===== src/rtl/csel_pkg.sv =====
// Shared definitions for the sequential carry-select subtractor.
//   DATA_W         operand / result width
//   slice_w_legal  true for the slice widths the datapath supports
//   state_t        controller state encoding
package csel_pkg;

   localparam int DATA_W = 32;

   function automatic bit slice_w_legal(input int w);
      return (w == 4) || (w == 8) || (w == 16) || (w == 32);
   endfunction

   typedef enum logic [1:0] {
      IDLE = 2'd0,
      RUN  = 2'd1,
      DONE = 2'd2
   } state_t;

endpackage


===== src/rtl/csel_slice.sv =====
// One W-bit carry-select slice: sum/cout of a + b_inv + cin.
// Both carry-in cases are formed in parallel and cin only drives the final mux.
//   a      in   W  minuend slice
//   b_inv  in   W  inverted subtrahend slice
//   cin    in   1  carry in (inverted borrow)
//   sum    out  W  slice result
//   cout   out  1  carry out
module csel_slice #(
   parameter int W = 8
) (
   input  logic [W-1:0] a,
   input  logic [W-1:0] b_inv,
   input  logic         cin,
   output logic [W-1:0] sum,
   output logic         cout
);

   logic [W:0] sum_c0;
   logic [W:0] sum_c1;

   assign sum_c0 = {1'b0, a} + {1'b0, b_inv};
   assign sum_c1 = {1'b0, a} + {1'b0, b_inv} + (W+1)'(1);

   assign {cout, sum} = cin ? sum_c1 : sum_c0;

endmodule


===== src/rtl/csel_subtractor_32_seq.sv =====
// Sequential 32-bit subtractor: diff = minuend - subtrahend - bin, one
// SLICE_W-bit carry-select slice per clock, valid/ready on both sides.
//   clk         in   1   rising-edge clock
//   rst_n       in   1   asynchronous active-low reset
//   in_valid    in   1   operands valid
//   in_ready    out  1   operands can be accepted (IDLE)
//   minuend     in   32  A
//   subtrahend  in   32  B
//   bin         in   1   borrow in
//   out_valid   out  1   result valid (DONE)
//   out_ready   in   1   consumer accepts result
//   diff        out  32  A - B - bin modulo 2^32
//   bout        out  1   unsigned borrow out
//   ovf         out  1   signed overflow
//
// state | meaning
// IDLE  | waiting for operands, in_ready high
// RUN   | one slice per clock, low slice first
// DONE  | result presented until out_ready
module csel_subtractor_32_seq
   import csel_pkg::*;
#(
   parameter int SLICE_W = 8
) (
   input  logic              clk,
   input  logic              rst_n,
   input  logic              in_valid,
   output logic              in_ready,
   input  logic [DATA_W-1:0] minuend,
   input  logic [DATA_W-1:0] subtrahend,
   input  logic              bin,
   output logic              out_valid,
   input  logic              out_ready,
   output logic [DATA_W-1:0] diff,
   output logic              bout,
   output logic              ovf
);

   localparam int NUM_SLICES = DATA_W / SLICE_W;
   localparam int IDX_W      = (NUM_SLICES > 1) ? $clog2(NUM_SLICES) : 1;
   localparam logic [IDX_W-1:0] LAST_IDX = IDX_W'(NUM_SLICES - 1);

   if (!slice_w_legal(SLICE_W)) begin : g_bad_slice_w
      $error("csel_subtractor_32_seq: SLICE_W must be 4, 8, 16 or 32");
   end

   state_t            state_q, state_d;
   logic [DATA_W-1:0] a_q, b_inv_q, acc_q;
   logic [DATA_W-1:0] a_next, b_next, acc_next;
   logic [DATA_W-1:0] diff_q;
   logic [IDX_W-1:0]  idx_q;
   logic              carry_q, a_msb_q, b_msb_q, bout_q, ovf_q;
   logic [SLICE_W-1:0] slice_sum;
   logic              slice_cout;
   logic              accept, last;

   csel_slice #(.W(SLICE_W)) u_slice (
      .a     (a_q[SLICE_W-1:0]),
      .b_inv (b_inv_q[SLICE_W-1:0]),
      .cin   (carry_q),
      .sum   (slice_sum),
      .cout  (slice_cout)
   );

   // Operands shift down so the slice always sees the low bits; the working
   // result fills from the top so it is aligned after the last slice.
   if (NUM_SLICES > 1) begin : g_multi
      assign a_next   = {{SLICE_W{1'b0}}, a_q[DATA_W-1:SLICE_W]};
      assign b_next   = {{SLICE_W{1'b0}}, b_inv_q[DATA_W-1:SLICE_W]};
      assign acc_next = {slice_sum, acc_q[DATA_W-1:SLICE_W]};
   end else begin : g_single
      assign a_next   = a_q;
      assign b_next   = b_inv_q;
      assign acc_next = slice_sum;
   end

   assign accept = (state_q == IDLE) && in_valid;
   assign last   = (idx_q == LAST_IDX);

   always_ff @(posedge clk or negedge rst_n) begin
      if (!rst_n) begin
         state_q <= IDLE;
      end else begin
         state_q <= state_d;
      end
   end

   always_comb begin
      state_d   = state_q;
      in_ready  = 1'b0;
      out_valid = 1'b0;
      case (state_q)
         IDLE: begin
            in_ready = 1'b1;
            if (in_valid) state_d = RUN;
         end
         RUN: begin
            if (last) state_d = DONE;
         end
         DONE: begin
            out_valid = 1'b1;
            if (out_ready) state_d = IDLE;
         end
         default: state_d = IDLE;
      endcase
   end

   always_ff @(posedge clk or negedge rst_n) begin
      if (!rst_n) begin
         a_q     <= '0;
         b_inv_q <= '0;
         acc_q   <= '0;
         idx_q   <= '0;
         carry_q <= 1'b0;
         a_msb_q <= 1'b0;
         b_msb_q <= 1'b0;
         diff_q  <= '0;
         bout_q  <= 1'b0;
         ovf_q   <= 1'b0;
      end else if (accept) begin
         a_q     <= minuend;
         b_inv_q <= ~subtrahend;
         acc_q   <= '0;
         idx_q   <= '0;
         carry_q <= ~bin;
         a_msb_q <= minuend[DATA_W-1];
         b_msb_q <= subtrahend[DATA_W-1];
      end else if (state_q == RUN) begin
         a_q     <= a_next;
         b_inv_q <= b_next;
         acc_q   <= acc_next;
         carry_q <= slice_cout;
         idx_q   <= idx_q + IDX_W'(1);
         // Published outputs only change when an operation completes.
         if (last) begin
            diff_q <= acc_next;
            bout_q <= ~slice_cout;
            ovf_q  <= (a_msb_q ^ b_msb_q) & (acc_next[DATA_W-1] ^ a_msb_q);
         end
      end
   end

   assign diff = diff_q;
   assign bout = bout_q;
   assign ovf  = ovf_q;

endmodule


===== config.mk =====
export PLATFORM = asap7
export DESIGN_NAME = csel_subtractor_32_seq
export DESIGN_NICKNAME = d
export VERILOG_FILES = /design/src/rtl/csel_pkg.sv /design/src/rtl/csel_slice.sv /design/src/rtl/csel_subtractor_32_seq.sv
export SDC_FILE = /design/constraint.sdc
export NUM_CORES = 1
export LEC_CHECK = 0
export BUFFER_PORTS_ARGS = -buffer_cell BUFx2_ASAP7_75t_R
export CORE_AREA = 1 1 15.6 15.8
export CORNER = BC
export CTS_CLUSTER_DIAMETER = 10
export DETAILED_ROUTE_END_ITERATION = 6
export DIE_AREA = 0 0 16.6 16.8
export MAX_ROUTING_LAYER = M5
export PLACE_DENSITY = 0.78
export SETUP_SLACK_MARGIN = 50.0
export SYNTH_ARGS = -nofsm -noshare
export SYNTH_HDL_FRONTEND = slang
export SYNTH_SLANG_ARGS = --single-unit

===== constraint.sdc =====
# times in ps, capacitances in fF
create_clock -name clk -period 295 [get_ports clk]
set_clock_uncertainty 20 [all_clocks]
set_input_delay 59 -clock clk [delete_from_list [all_inputs] [get_ports clk]]
set_output_delay 59 -clock clk [all_outputs]
set_load 5 [all_outputs]

==> results_dict.tcl <==
set metrics [dict create \
    port_buffers 104 \
    wl_m3_um 1030 \
    cp_cell_sequence "BUFx6f > XOR2x2 > OA211x2 > OR4x1 > AOI211x1 > BUFx3 > AO221x1 > AND4x2" \
    whs_ps -2.11 \
    critPathKind "reg -> reg" \
    post_drt_via_cell_ratio 6.55 \
    start_util_pct 44.5 \
    wl_per_cell_um 1.88 \
    clock-root-buffer "BUFx4" \
    fmax_ghz 3.71 \
    grt_first_pass_wirelength_um 3100 \
    core_um2 212 \
    synthCells 590 \
    synth_ff_type "DFFASRHQNx1" \
    yosys_warnings 1 \
    report.final.slew_viol_count 0 \
    setup_viol 0 \
    wl_m2_um 700 \
    m4_length_um 182 \
    postRouteAntennaNets 0 \
    syn_area_um2 94.2 \
    drt_iter0_drc 194 \
    path_clk_slew_ps 11 \
    num_antenna_cells 0 \
    cp.depth 8 \
    final.setup.tns_ps 0 \
    cts_max_level 4 \
    cp_top_family "compound AO/OA/AOI/OAI gates" \
    p_leak_uw 0.0570 \
    vias 6836 \
    fin_crit_sh_pct 91.5 \
    area_growth_pct 30.3 \
    tightest_slew_ps 170 \
    post_synth.cell_area_avg_um2 0.160 \
    wl_um 1960 \
    fp.dieArea_um2 279 \
    ir_drop_uv 10900 \
    power.density_nw_per_um2 35000 \
    ios 105 \
    synth_cell_types 37 \
    ys_ff_latch 129 \
    drive_gt1_share_pct 40.5 \
    rsz0062_at_grt "yes" \
    cpPeakStageDelay_ps 51 \
    clock_latency_ps 63 \
    hold_class "in -> async" \
    slew_headroom_pct 46.7 \
    grt_overflow 0 \
    std_cell_rows 54 \
    place_congestion 0.618 \
    clk_path_buf_depth 2 \
    die_w_um 16.6 \
    worst_setup_path_end_kind "flip-flop" \
    period_needed_ps 270 \
    cp.buffers_inverters 2 \
    drc 0 \
    final_nets 992 \
    cts_tree "done" \
    critPathRequiredTime_ps 322 \
    grt_max_degree 62 \
    arrival_ps 297 \
    cts_buffers 17 \
    final_common_cell "BUFx2" \
    grt_use_total_pct 11.2 \
    start_kind "flip-flop" \
    async_flop_share_pct 100 \
    rr_worst_depth 8 \
    routed.top_layer "M5" \
    slowest_stage "DFFASRHQNx1" \
    clkSinkCount 129 \
    stdcell_count 1043 \
    grt_pass1_vias 6341 \
    fin_util_pct 58.0 \
    maxCapViolCount 0 \
    p_total_uw 4300 \
    failed_checks "negative hold slack" \
    place_inst 904 \
    layout_common_cells "BUFx2 (195), DFFASRHQNx1 (129), TIEHIx1 (129)" \
    drt-pass1-iter-count 4 \
    chipHeight_um 16.8 \
    hold_viol_final 2 \
    outcome "finished, violations left" \
    crit_fanout 5 \
    seq_area_frac_synth_pct 51.9 \
    dpl.hpwl_um 1330 \
]
## cell usage after synthesis, types with 5 or more instances
cell type	instances	area share [%]
AND2x2	16	1.5
AO21x1	29	2.7
AO221x1	26	4.0
BUFx2	39	3.0
DFFASRHQNx1	129	52
INVx1	65	3.0
NAND2x1	31	2.9
NOR2x1	38	3.5
OA211x2	7	0.87
OA21x2	36	3.9
OA22x2	25	3.9
OAI21x1	54	6.7
OR2x2	5	0.46
OR3x1	34	3.2
XNOR2x2	13	2.2
XOR2x2	5	0.85
## cell families (layout without fill, tap and decap cells)
group / count (synthesis) / after routing / share of synthesized area (%)
compound gates: 193 / 193 / 24.7
simple gates: 134 / 134 / 12.8
fa+ha+maj: 4 / 4 / 0.635
other cells: 1 / 129 / 0.0464
flops: 129 / 129 / 51.9
buf+inv: 110 / 327 / 6.72
xor+xnor: 19 / 19 / 3.25
## through the flow
| step | area, um^2 | setup slack [ps] |
|---|---|---|
| after floorplan | 99.8 | 25.0 |
| after detailed placement | 109 | 14.7 |
| after CTS | 121 | 24.5 |
| after global routing | 123 | 20.6 |
| after global placement | 109 | 16.9 |
| final | 123 | 25.1 |
## layer usage
metal  global-route usage [%]  vias up
M7                          -        -
M2                       18.9     3778
M6                          -        0
M5                       2.25        0
M4                       2.93       55
M1                          -     2550
M3                       18.0      453
## what timing repair did
item | 4_1_cts | 5_1_grt
setup buffers | 12 | 3
hold endpoints to repair | 109 | 18
gates resized for setup | 0 | 1
hold buffers | 74 | 18
endpoints found under the setup margin | 12 | 12
pin swaps | 5 | 3
## path summary, 6_finish.rpt
check,from,slack (ps),endpoint
worst max-delay path,b_inv_q[2],25,ovf
worst min-delay path,rst_n,-2,acc_q[8]
worst max register to register,b_inv_q[2],25,ovf
worst min register to register,b_inv_q[15],18,b_inv_q[15]
max in group asynchronous,rst_n,176,b_inv_q[31]
min in group clk,minuend[19],3,a_q[19]
## area by class of cell
cell class | count | area, um^2
clock buffers | 22 | 4.37
fillers | 1037 | 89.1
inverters | 65 | 2.84
well taps | 108 | 3.15
multi-input cells | 350 | 39.0
repair buffers | 230 | 18.0
tie cells | 129 | 5.64
flip-flops and latches | 129 | 48.9
clock inverters | 10 | 0.875
## power breakdown
part / leakage [uW] / internal [uW] / total, uW / switching (uW)
registers: 0.0147 / 1100 / 1350 / 249
logic: 0.0375 / 1060 / 2230 / 1160
clock network: 0.00482 / 436 / 725 / 289
total: 0.0570 / 2600 / 4300 / 1700
## registers in the layout, indices dropped and copies added (netlist names)
signal   cells
a_q         32
b_inv_q     32
diff        32
acc_q       24
idx_q        2
state_q      2
a_msb_q      1
b_msb_q      1
bout         1
carry_q      1
ovf          1
Note: power is estimated with default switching activity, not from simulation.
